## config.mk

```make
export PLATFORM = asap7
export DESIGN_NAME = mvm_host_driver
export DESIGN_NICKNAME = d
export VERILOG_FILES = /design/src/rtl/mvm_drv_pkg.sv /design/src/rtl/mvm_drv_buf.sv /design/src/rtl/mvm_host_driver.sv
export SDC_FILE = /design/constraint.sdc
export NUM_CORES = 1
export LEC_CHECK = 0
export ABC_AREA = 1
export BUFFER_PORTS_ARGS = -buffer_cell BUFx2_ASAP7_75t_R
export CORE_MARGIN = 1
export CORE_UTILIZATION = 60
export CORNER = BC
export CTS_CLUSTER_SIZE = 30
export DETAILED_ROUTE_END_ITERATION = 10
export PLACE_DENSITY = 0.81
export SLEW_MARGIN = 20
export SYNTH_ARGS = -nofsm -noshare
export SYNTH_HDL_FRONTEND = slang
export SYNTH_SLANG_ARGS = --single-unit
```

## constraint.sdc

```tcl
# times in ps, capacitances in fF
create_clock -name clk -period 480 [get_ports clk]
set_clock_uncertainty 5 [all_clocks]
set_input_delay 48 -clock clk [delete_from_list [all_inputs] [get_ports clk]]
set_output_delay 48 -clock clk [all_outputs]
set_load 5 [all_outputs]
```

## src/rtl/mvm_drv_pkg.sv

```systemverilog
// mvm_drv_pkg: shared states and constants for the MVM host driver.
package mvm_drv_pkg;
  typedef enum logic [3:0] {
    IDLE,
    FILL,
    LOAD_M,
    GAP_M,
    LOAD_V,
    GAP_V,
    START,
    WAIT_DONE,
    CAPTURE,
    DRAIN
  } state_t;
  localparam int GAP_CYCLES = 1;
  localparam int ERR_TIMEOUT = 0;
  localparam int ERR_NO_MATRIX = 1;
endpackage

```

## src/rtl/mvm_drv_buf.sv

```systemverilog
// mvm_drv_buf: single-port register file with synchronous read, holds one input frame.
module mvm_drv_buf #(
  parameter int depth = 20,
  parameter int width = 8
) (
  input  logic                     clk,
  input  logic                     we,
  input  logic [$clog2(depth)-1:0] addr,
  input  logic [width-1:0]         wdata,
  output logic [width-1:0]         rdata
);
  logic [width-1:0] mem [depth];
  always_ff @(posedge clk) begin
    if (we) mem[addr] <= wdata;
    rdata <= mem[addr];
  end
endmodule

```

## src/rtl/mvm_host_driver.sv

```systemverilog
// mvm_host_driver: buffers a frame, replays it as MVM load/start bursts, drains the k results.
module mvm_host_driver
  import mvm_drv_pkg::*;
#(
  parameter int k       = 4,
  parameter int b       = 8,
  parameter int TIMEOUT = 256
) (
  input  logic           clk,
  input  logic           reset,
  input  logic [b-1:0]   in_data,
  input  logic           in_valid,
  output logic           in_ready,
  input  logic           in_vec_only,
  output logic           mvm_loadMatrix,
  output logic           mvm_loadVector,
  output logic           mvm_start,
  output logic [b-1:0]   mvm_data_in,
  input  logic           mvm_done,
  input  logic [2*b-1:0] mvm_data_out,
  output logic [2*b-1:0] out_data,
  output logic           out_valid,
  input  logic           out_ready,
  output logic           out_last,
  output logic           busy,
  output logic [1:0]     err
);
  localparam int KK = k * k;
  localparam int N  = KK + k;
  localparam int AW = $clog2(N);
  localparam int RW = $clog2(k);
  localparam int CW = $clog2(TIMEOUT + N + 1) + 1;
  state_t state, state_n;
  logic [CW-1:0] cnt, cnt_n;
  logic [AW-1:0] wr_ptr, buf_addr;
  logic [b-1:0] rd_data;
  logic started, vec_only, matrix_loaded, hs_in;
  logic [2*b-1:0] res [k];
  assign hs_in = in_ready & in_valid;
  assign busy = state != IDLE;
  // Vector words always live at offset KK, so a vec-only frame reuses the same read path.
  assign buf_addr = state == IDLE   ? (in_vec_only ? AW'(KK) : '0) :
                    state == FILL   ? wr_ptr :
                    state == LOAD_V ? AW'(KK) + cnt[AW-1:0] : cnt[AW-1:0];
  mvm_drv_buf #(.depth(N), .width(b)) u_buf (
    .clk(clk),
    .we(hs_in),
    .addr(buf_addr),
    .wdata(in_data),
    .rdata(rd_data)
  );
  always_comb begin
    state_n = state;
    in_ready = 1'b0;
    mvm_loadMatrix = 1'b0;
    mvm_loadVector = 1'b0;
    mvm_start = 1'b0;
    mvm_data_in = '0;
    out_valid = 1'b0;
    out_data = '0;
    out_last = 1'b0;
    case (state)
      IDLE: begin
        in_ready = started;
        if (started && in_valid) state_n = FILL;
      end
      FILL: begin
        in_ready = 1'b1;
        if (in_valid && wr_ptr == AW'(N - 1)) state_n = vec_only ? LOAD_V : LOAD_M;
      end
      LOAD_M: begin
        mvm_loadMatrix = cnt == '0;
        mvm_data_in = cnt != '0 ? rd_data : '0;
        if (cnt == CW'(KK)) state_n = GAP_M;
      end
      GAP_M: if (cnt == CW'(GAP_CYCLES - 1)) state_n = LOAD_V;
      LOAD_V: begin
        mvm_loadVector = cnt == '0;
        mvm_data_in = cnt != '0 ? rd_data : '0;
        if (cnt == CW'(k)) state_n = GAP_V;
      end
      GAP_V: if (cnt == CW'(GAP_CYCLES - 1)) state_n = START;
      START: begin
        mvm_start = 1'b1;
        state_n = WAIT_DONE;
      end
      WAIT_DONE: state_n = mvm_done ? CAPTURE : cnt == CW'(TIMEOUT) ? IDLE : WAIT_DONE;
      CAPTURE: if (cnt == CW'(k - 1)) state_n = DRAIN;
      DRAIN: begin
        out_valid = 1'b1;
        out_data = res[cnt[RW-1:0]];
        out_last = cnt == CW'(k - 1);
        if (out_ready && out_last) state_n = IDLE;
      end
      default: state_n = IDLE;
    endcase
    // WAIT_DONE starts at 1 so cnt equals cycles elapsed since the start pulse.
    cnt_n = state_n != state ? CW'(state == START) :
            (state == IDLE || state == FILL) ? '0 :
            state == DRAIN ? cnt + CW'(out_ready) : cnt + 1'b1;
  end
  always_ff @(posedge clk or posedge reset) begin
    if (reset) begin
      state <= IDLE;
      cnt <= '0;
      wr_ptr <= '0;
      started <= 1'b0;
      vec_only <= 1'b0;
      matrix_loaded <= 1'b0;
      err <= '0;
      for (int i = 0; i < k; i++) res[i] <= '0;
    end else begin
      started <= 1'b1;
      state <= state_n;
      cnt <= cnt_n;
      if (hs_in) wr_ptr <= buf_addr + 1'b1;
      if (hs_in && state == IDLE) begin
        vec_only <= in_vec_only;
        if (in_vec_only && !matrix_loaded) err[ERR_NO_MATRIX] <= 1'b1;
      end
      if (state == LOAD_M) matrix_loaded <= 1'b1;
      if (state == WAIT_DONE && !mvm_done && cnt == CW'(TIMEOUT)) err[ERR_TIMEOUT] <= 1'b1;
      if (state == CAPTURE) res[cnt[RW-1:0]] <= mvm_data_out;
    end
  end
endmodule

```

==> results of run 1 <==
-- power by group --
| group | internal, mW | leakage [nW] | switching [mW] | total [mW] |
|---|---|---|---|---|
| sequential | 1.21 | 34.1 | 0.153 | 1.37 |
| combinational | 0.608 | 74.9 | 0.929 | 1.54 |
| clock | 0.375 | 6.23 | 0.291 | 0.666 |
-- final cells by class --
class | count | share of cell area [%]
multi-input cells | 959 | 45.3
inverters | 229 | 4.85
repair buffers | 95 | 3.43
clock buffers | 48 | 3.41
well taps | 132 | 1.83
clock inverters | 6 | 0.166
tie cells | 89 | 1.85
flip-flops and latches | 256 | 39.1
-- sequential cells by signal (all words and copies together) (netlist names) --
register	count
state	4
started	1
u_buf.mem	160
res	64
u_buf.rdata	8
vec_only	1
wr_ptr	5
cnt	10
matrix_loaded	1
err	2
-- layer usage --
layer	vias up	routed length [um]	share of wire [%]	track usage, %
M1	5072	-	-	-
M2	7083	1450	38	27.2
M3	757	1870	50	23.4
M4	83	377	10	2.13
M5	0	77	2.0	1.85
M6	0	0	0	0
M7	-	0	0	0
-- kinds of logic after synthesis --
kind of cell | after synthesis | share of synthesized area (%)
compound gates | 496 | 26.6
other cells | 1 | 0.0225
simple gates | 457 | 21.9
xor+xnor | 6 | 0.494
buf+inv | 317 | 8.68
flops | 256 | 42.3
-- worst register-to-register path: stages (launching register included) --
cell and delay (ps):
DFFASRHQNx1 66, INVx3 18, NAND2x2 14, NOR2x2 18, AOI22x1 42, NAND2x1 81, INVx1 87, AOI22x1 34
AND3x1 25, AOI21x1 8
-- how the worst max path moves through the flow --
stage / from / to / slack, ps / depth (start not counted)
2_1_floorplan: state[2]$_DFF_PP0_ / u_buf.mem[10][5]$_DFFE_PP_ / 189 / 11
3_3_place_gp: state[0]$_DFF_PP0_ / u_buf.rdata[5]$_DFF_P_ / 87 / 9
3_5_place_dp: state[0]$_DFF_PP0_ / u_buf.rdata[7]$_DFF_P_ / 82 / 10
4_1_cts: state[0]$_DFF_PP0_ / u_buf.rdata[3]$_DFF_P_ / 87 / 10
5_1_grt: state[0]$_DFF_PP0_ / u_buf.rdata[6]$_DFF_P_ / 66 / 10
6_report: state[0]$_DFF_PP0_ / u_buf.rdata[5]$_DFF_P_ / 79 / 9
-- cell usage in the layout, fill, tap and decap left out, drive strengths merged, types with 3 or more instances in the layout --
| cell type | n |
|---|---|
| AOI22 | 31 |
| BUF | 143 |
| DFFASRHQN | 88 |
| OAI22 | 3 |
| AND3 | 23 |
| AOI21 | 57 |
| OA21 | 22 |
| OR2 | 10 |
| NAND2 | 96 |
| AO22 | 32 |
| XOR2 | 6 |
| TIEHI | 89 |
| INV | 235 |
| AO21 | 247 |
| DFFHQN | 168 |
| NOR3 | 6 |
| AND2 | 14 |
| NAND3 | 9 |
| NOR2 | 296 |
| OAI21 | 104 |
-- through the flow --
stage                     utilization [%]  power, mW  cells  hold slack [ps]
after CTS                            65.6       3.56   1811           0.0407
after floorplan                         -       2.75   1621             30.6
after global routing                 65.7       3.68   1814           0.0317
after detailed placement             63.0       2.91   1743             35.3
after global placement               63.0       2.89   1743             34.6
final                                65.7       3.57   1814             3.35
-- what timing repair did --
action	4_1_cts	5_1_grt
gates resized for setup	0	0
hold endpoints to repair	70	9
setup buffers	0	0
hold buffers	14	3
==> results.json, run 1 <==
{
  "r2r_slack_ps": 79,
  "slew_violations": 0,
  "cp-start-kind": "flop",
  "seqCellArea_um2": 82.3,
  "max_freq_ghz": 2.50,
  "drive_gt1_share_pct": 13.9,
  "r2r-start": "state[0]$_DFF_PP0_",
  "die-area_um2": 401,
  "power_density_mw_per_mm2": 17000,
  "status": "finished, final reports clean",
  "cts_tree": "done",
  "slowest_stage": "INVx1",
  "synth_top_area_cell": "DFFHQNx1",
  "pre_cts_ws_ps": 81.5,
  "multi_input_area_um2": 95.5,
  "drc": 0,
  "fillers": 1676,
  "worstPathMaxFanout": 16,
  "maxSlewHeadroom_pct": 25.2,
  "die_y_um": 20.0,
  "final.setup.worst_slack_ps": 79.5,
  "worst_pin_slew_ps": 239,
  "area_delta_synth_final_pct": 8.08,
  "tns_ps": 0,
  "clk_pin_slew_worst_paths_ps": 12,
  "syn_area_um2": 195,
  "rows": 66,
  "grt_pass1_vias": 11900,
  "initial_core_util_pct": 60.8,
  "wirelength_um": 3770,
  "placed_area_um2": 202,
  "cpPeakStageDelay_ps": 86,
  "rr_endpoint": "u_buf.rdata[5]$_DFF_P_",
  "power.leakage_nw": 115,
  "synthTopCellsByCount": "NOR2x1 (283), AO21x1 (246), INVx1 (221)",
  "peakVddDrop_v": 0.00502,
  "min-delay-start": "mvm_data_out[11]",
  "synth_cell_types": 31,
  "ys_warn_count": 1,
  "cts_buffer_depth": 3,
  "arrival_ps": 469,
  "vias": 13000,
  "diodes": 0,
  "synth_ff_type": "DFFHQNx1",
  "synth_area_leaders": "DFFHQNx1 (25%), DFFASRHQNx1 (17%), NOR2x1 (13%), AO21x1 (11%), OAI21x1 (6.2%)",
  "wl_per_cell_um": 2.08,
  "io_pins": 63,
  "worst-path-buf-inv": 2,
  "syn_inst": 1533,
  "setup_viol": 0,
  "port_buffers": 62,
  "ys_seq_elements": 256,
  "drtPass1Iterations": 4,
  "overflow": 0,
  "design.core.area_um2": 320,
  "crit_chain": "INVx3 -> NAND2x2 -> NOR2x2 -> AOI22x1 -> NAND2x1 -> INVx1 -> AOI22x1 -> AND3x1 -> AOI21x1",
  "synth-seq-area-share_pct": 42.3,
  "async_reset_ff_share_pct": 34.4,
  "dp_hpwl_um": 2630,
  "gp_congestion": 0.585,
  "drtIter0Drc": 259,
  "fin_crit_ps": 401,
  "rsz0062_at_grt": "false",
  "worstHoldPathCells": 4,
  "synth.avg_cell_area_um2": 0.127,
  "worst_path_most_repeated_cell": "AOI22x1",
  "avgViaCountPerCell": 7.16,
  "yosys.area.top_type_share_pct": 25.2,
  "required_ps": 548,
  "fin_crit_sh_pct": 83.4,
  "numCtsBuffers": 30,
  "cts-root-buf": "BUFx4",
  "hold-path-endpoint": "res[59]$_DFFE_PP0P_",
  "cts.sinks": 256,
  "die_width_um": 20.0,
  "synth_most_common_cell": "NOR2x1",
  "clkLatencyLatePin_ps": 77,
  "maxCapViolCount": 0,
  "hp-class": "input pin to flop",
  "stdcell_area_um2": 210,
  "grt.total_usage_pct": 11.2,
  "grt_pass1_wl_um": 5970,
  "critPathTopFamily": "simple AND/OR/NAND/NOR gates",
  "fin_nets": 1690,
  "r2r_cells": 9,
  "crit_path_end_kind": "flop",
  "postRouteAntennaNets": 0,
  "cts_max_level": 1,
  "hold_viol": 0,
  "grt_max_degree": 68,
  "critical_path_class": "flop to flop"
}
No activity file was read; power rests on OpenSTA's default activity.
==> run 2, diff against run 1 <==
Settings changed: CORE_UTILIZATION 60 to 56, PLACE_DENSITY 0.81 to 0.79.
Clock period 480 ps to 360 ps, I/O delays scaled along.
==> run 2 against run 1 <==
Effect of this change:
- largest power group unchanged
- core utilization shrank 2.6 points
- sequential share of layout area shrank 0.85 points
- critical path type unchanged
- critical path depth is the same
==> results.json, run 2 (synthesis results as in run 1) <==
{
  "max_freq_ghz": 2.98,
  "rsz0062_at_grt": "false",
  "dp_hpwl_um": 2610,
  "fin_crit_sh_pct": 93.1,
  "design.core.area_um2": 341,
  "largestRegisters": "u_buf.mem (160), res (64), cnt (10)",
  "top_register": "u_buf.mem",
  "drtIter0Drc": 266,
  "final.setup.worst_slack_ps": 25.0,
  "cts.sinks": 256,
  "power_density_mw_per_mm2": 22600,
  "critical_path_class": "flop to flop",
  "cts_tree": "done",
  "most-common-layout-cells": "NOR2x1 (283), AO21x1 (246), INVx1 (220)",
  "clk_pin_slew_worst_paths_ps": 12,
  "cts_max_level": 1,
  "status": "finished, final reports clean",
  "grt_max_degree": 33,
  "cts_buffer_depth": 3,
  "grt.total_usage_pct": 10.7,
  "grt_pass1_vias": 11900,
  "io_pins": 63,
  "arrival_ps": 388,
  "power.leakage_nw": 119,
  "wirelength_um": 3830,
  "gp_congestion": 0.603,
  "required_ps": 413,
  "clkLatencyLatePin_ps": 76,
  "crit_path_end_kind": "flop",
  "power_mw": 4.86,
  "die-area_um2": 426,
  "fin_crit_ps": 335,
  "slew_violations": 0,
  "drc": 0,
  "initial_core_util_pct": 57.1,
  "fin_nets": 1741,
  "grt_pass1_wl_um": 6000,
  "area_delta_synth_final_pct": 10.5,
  "largest_reg_flops": 160,
  "worstPathMaxFanout": 18,
  "post-cts-setup-buffers": 0,
  "rows": 68,
  "overflow": 0,
  "avgViaCountPerCell": 7.07,
  "tns_ps": 0,
  "fillers": 1747,
  "hold_viol": 0,
  "postRouteAntennaNets": 0,
  "maxCapViolCount": 0,
  "peakVddDrop_v": 0.00646,
  "setup_viol": 0,
  "vias": 13200,
  "drive_gt1_share_pct": 16.6,
  "hp-class": "input pin to flop",
  "die_width_um": 20.6,
  "drtPass1Iterations": 4,
  "final_common_cell": "NOR2x1",
  "cts-root-buf": "BUFx4",
  "cp-start-kind": "flop",
  "numCtsBuffers": 30,
  "worst_pin_slew_ps": 135,
  "port_buffers": 62,
  "holdWs_ps": 4.21,
  "diodes": 0,
  "maxSlewHeadroom_pct": 57.8,
  "die_y_um": 20.6,
  "pre_cts_ws_ps": 31.5,
  "wl_per_cell_um": 2.05
}
## run 2: cell types whose count changed in the layout (fill, tap and decap cells not counted), sizes merged
cell | before | now
BUF | 143 | 200
INV | 235 | 230
## run 2: per-stage QoR
| stage | instance area, um2 | util (%) | std cells |
|---|---|---|---|
| after floorplan | 199 | - | 1621 |
| after global placement | 203 | 59.6 | 1763 |
| after detailed placement | 203 | 59.6 | 1763 |
| after CTS | 215 | 63.0 | 1865 |
| after global routing | 215 | 63.1 | 1870 |
| final | 215 | 63.1 | 1870 |
## run 2: final cells by class
| cell class | count | area, um2 | share of cell area, % |
|---|---|---|---|
| multi-input combinational | 959 | 95.5 | 44.4 |
| sequential | 256 | 82.3 | 38.3 |
| timing repair buffer | 146 | 11.2 | 5.19 |
| inverter | 229 | 10.2 | 4.74 |
| clock buffer | 54 | 8.05 | 3.74 |
| tap | 136 | 3.97 | 1.84 |
| tie | 89 | 3.89 | 1.81 |
| clock inverter | 1 | 0.0729 | 0.0339 |
## run 2: path summary, 6_finish.rpt
check / depth (start not counted) / slack, ps / end / from
worst max-delay path: 9 / 25 / wr_ptr[4]$_DFFE_PP0P_ / state[3]$_DFF_PP0_
worst min-delay path: 5 / 4 / res[21]$_DFFE_PP0P_ / mvm_data_out[5]
worst max register to register: 9 / 25 / wr_ptr[4]$_DFFE_PP0P_ / state[3]$_DFF_PP0_
worst min register to register: 1 / 33 / matrix_loaded$_DFFE_PP0P_ / matrix_loaded$_DFFE_PP0P_
max in group asynchronous: 6 / 261 / res[54]$_DFFE_PP0P_ / reset
min in group asynchronous: 5 / 7 / cnt[4]$_DFF_PP0_ / reset
## run 2: timing repair
item	in CTS	in global routing
resized for setup	0	0
hold buffers	47	5
hold endpoints to repair	169	8
## run 2: per-layer routing
metal	up-vias	global-route usage, %	part of all wire (%)	wire, um
M4	63	2.20	10	402
M6	0	0	0	0
M2	7243	26.2	38	1470
M7	-	0	0	0
M3	739	21.8	49	1880
M5	0	1.66	2.0	75
M1	5175	-	-	-
## run 2: power by group
part           total [mW]  internal, mW  switching [mW]
combinational        2.11         0.824            1.28
sequential           1.81          1.62           0.193
clock               0.945         0.559           0.385
total                4.86          3.00            1.86
## run 2: worst max-delay path: stages (launching register included)
cell         delay (ps)
DFFASRHQNx1          61
AND2x2               30
NAND2x2              13
INVx1                17
OAI22x1              29
BUFx3                31
INVx2                 9
NOR2x1               47
NAND2x1              50
NAND2x1              22
==> run 3, diff against run 2 <==
Settings changed: GPL_TIMING_DRIVEN from default to 0.
==> run 3 against run 2 <==
Effect of this change:
- flip-flop and latch count is the same
- global-route usage grew 0.77 points
- final cell count grew 3.5%
- critical path depth shrank 3
- worst hold slack lost 0.93 ps
- non-clock buffer count grew 67
- largest power group unchanged
==> results.json, run 3 (synthesis results as in run 1) <==
{
  "status": "finished, final reports clean",
  "vias": 13700,
  "cts_max_level": 1,
  "crit_start": "cnt[6]$_DFF_PP0_",
  "drtIter0Drc": 300,
  "drtPass1Iterations": 4,
  "avgViaCountPerCell": 7.07,
  "r2r_cells": 11,
  "diodes": 0,
  "power_density_mw_per_mm2": 22200,
  "hold_viol": 0,
  "largest_reg_flops": 160,
  "die_width_um": 20.6,
  "maxSlewHeadroom_pct": 73.7,
  "fillers": 1742,
  "grt_pass1_vias": 12400,
  "power.leakage_nw": 124,
  "crit_end": "mvm_data_in[3]",
  "wl_per_cell_um": 2.10,
  "power_mw": 4.88,
  "fin_crit_sh_pct": 93.4,
  "overflow": 0,
  "final_common_cell": "NOR2x1",
  "arrival_ps": 295,
  "worstHoldPathCells": 5,
  "hp-class": "input pin to flop",
  "slew_violations": 0,
  "multi_input_area_um2": 95.5,
  "clkLatencyLatePin_ps": 78,
  "r2r_slack_ps": 31,
  "placed_area_um2": 207,
  "design.core.area_um2": 341,
  "grt_pass1_wl_um": 6360,
  "rows": 68,
  "seqCellArea_um2": 82.3,
  "initial_core_util_pct": 57.1,
  "m4_length_um": 414,
  "postRouteAntennaNets": 0,
  "gp_congestion": 0.582,
  "max_freq_ghz": 2.98,
  "stdcell_area_um2": 220,
  "wirelength_um": 4060,
  "area_delta_synth_final_pct": 13.2,
  "numCtsBuffers": 30,
  "cts.sinks": 256,
  "critical_path_class": "flop to primary output",
  "grt_max_degree": 39,
  "worstPathMaxFanout": 9,
  "largestRegisters": "u_buf.mem (160), res (64), cnt (10)",
  "r2r-start": "state[2]$_DFF_PP0_",
  "drc": 0,
  "required_ps": 319,
  "die-area_um2": 426,
  "wirelength_m2_um": 1540,
  "top_register": "u_buf.mem",
  "clk_pin_slew_worst_paths_ps": 13,
  "holdWs_ps": 3.28,
  "grt.total_usage_pct": 11.4,
  "drive_gt1_share_pct": 19.7,
  "cts-root-buf": "BUFx4",
  "worst_pin_slew_ps": 84.2,
  "cts_resized": 0,
  "most-common-layout-cells": "NOR2x1 (283), AO21x1 (246), INVx1 (220)",
  "setup_viol": 0,
  "fin_crit_ps": 336,
  "maxCapViolCount": 0,
  "wl_m3_um": 2010,
  "tns_ps": 0,
  "io_pins": 63,
  "rr_endpoint": "u_buf.rdata[5]$_DFF_P_",
  "fin_nets": 1808,
  "port_buffers": 54,
  "dp_hpwl_um": 2850,
  "cts_buffer_depth": 3,
  "cts_tree": "done",
  "cp-start-kind": "flop",
  "peakVddDrop_v": 0.00673,
  "rsz0062_at_grt": "false",
  "post-cts-setup-buffers": 0,
  "crit_path_end_kind": "primary output",
  "die_y_um": 20.6
}
[run 3: how the worst min path moves through the flow]
stage,from,to,slack (ps)
2_1_floorplan,matrix_loaded$_DFFE_PP0P_,matrix_loaded$_DFFE_PP0P_,31
3_3_place_gp,matrix_loaded$_DFFE_PP0P_,matrix_loaded$_DFFE_PP0P_,33
3_5_place_dp,matrix_loaded$_DFFE_PP0P_,matrix_loaded$_DFFE_PP0P_,33
4_1_cts,mvm_data_out[13],res[45]$_DFFE_PP0P_,0.5
5_1_grt,mvm_data_out[5],res[21]$_DFFE_PP0P_,1
6_report,mvm_data_out[5],res[21]$_DFFE_PP0P_,3
[run 3: layer usage]
layer | track usage, % | up-vias | share of wire [%]
M7 | 0 | - | 0
M6 | 0 | 0 | 0
M5 | 2.11 | 0 | 2.4
M4 | 2.16 | 84 | 10
M3 | 23.4 | 753 | 49
M2 | 28.0 | 7536 | 38
M1 | - | 5308 | -
[run 3: where the power goes]
group,switching [mW],internal (mW)
Combinational,1.29,0.839
Sequential,0.186,1.62
Clock,0.389,0.565
Total,1.86,3.02
[run 3: through the flow]
stage / setup slack [ps] / cells / util (%)
finish: 23.9 / 1936 / 64.6
global placement: 37.6 / 1811 / 60.6
CTS: 23.6 / 1934 / 64.6
global route: 13.9 / 1936 / 64.6
floorplan: 68.7 / 1621 / -
detailed placement: 37.5 / 1813 / 60.7
[run 3: repair_timing]
item,in CTS,in global routing
endpoints found under the hold margin,204,5
hold buffers,67,2
endpoints found under the setup margin,0,0
[run 3: area by class of cell]
cell class / instances / area share (%)
Clock buffer: 53 / 3.68
Inverter: 229 / 4.64
Buffer: 88 / 3.05
Tap cell: 136 / 1.80
Tie cell: 89 / 1.77
Clock inverter: 1 / 0.0331
Multi-Input combinational cell: 959 / 43.3
Sequential cell: 256 / 37.4
Timing Repair Buffer: 125 / 4.36
[run 3: worst max-delay path, stage by stage (launching register included)]
cell and delay [ps]:
DFFASRHQNx1 55, NAND2x1 23, NOR2x1 29, AND4x1 23
INVx1 31, AND3x1 29, BUFx2 21
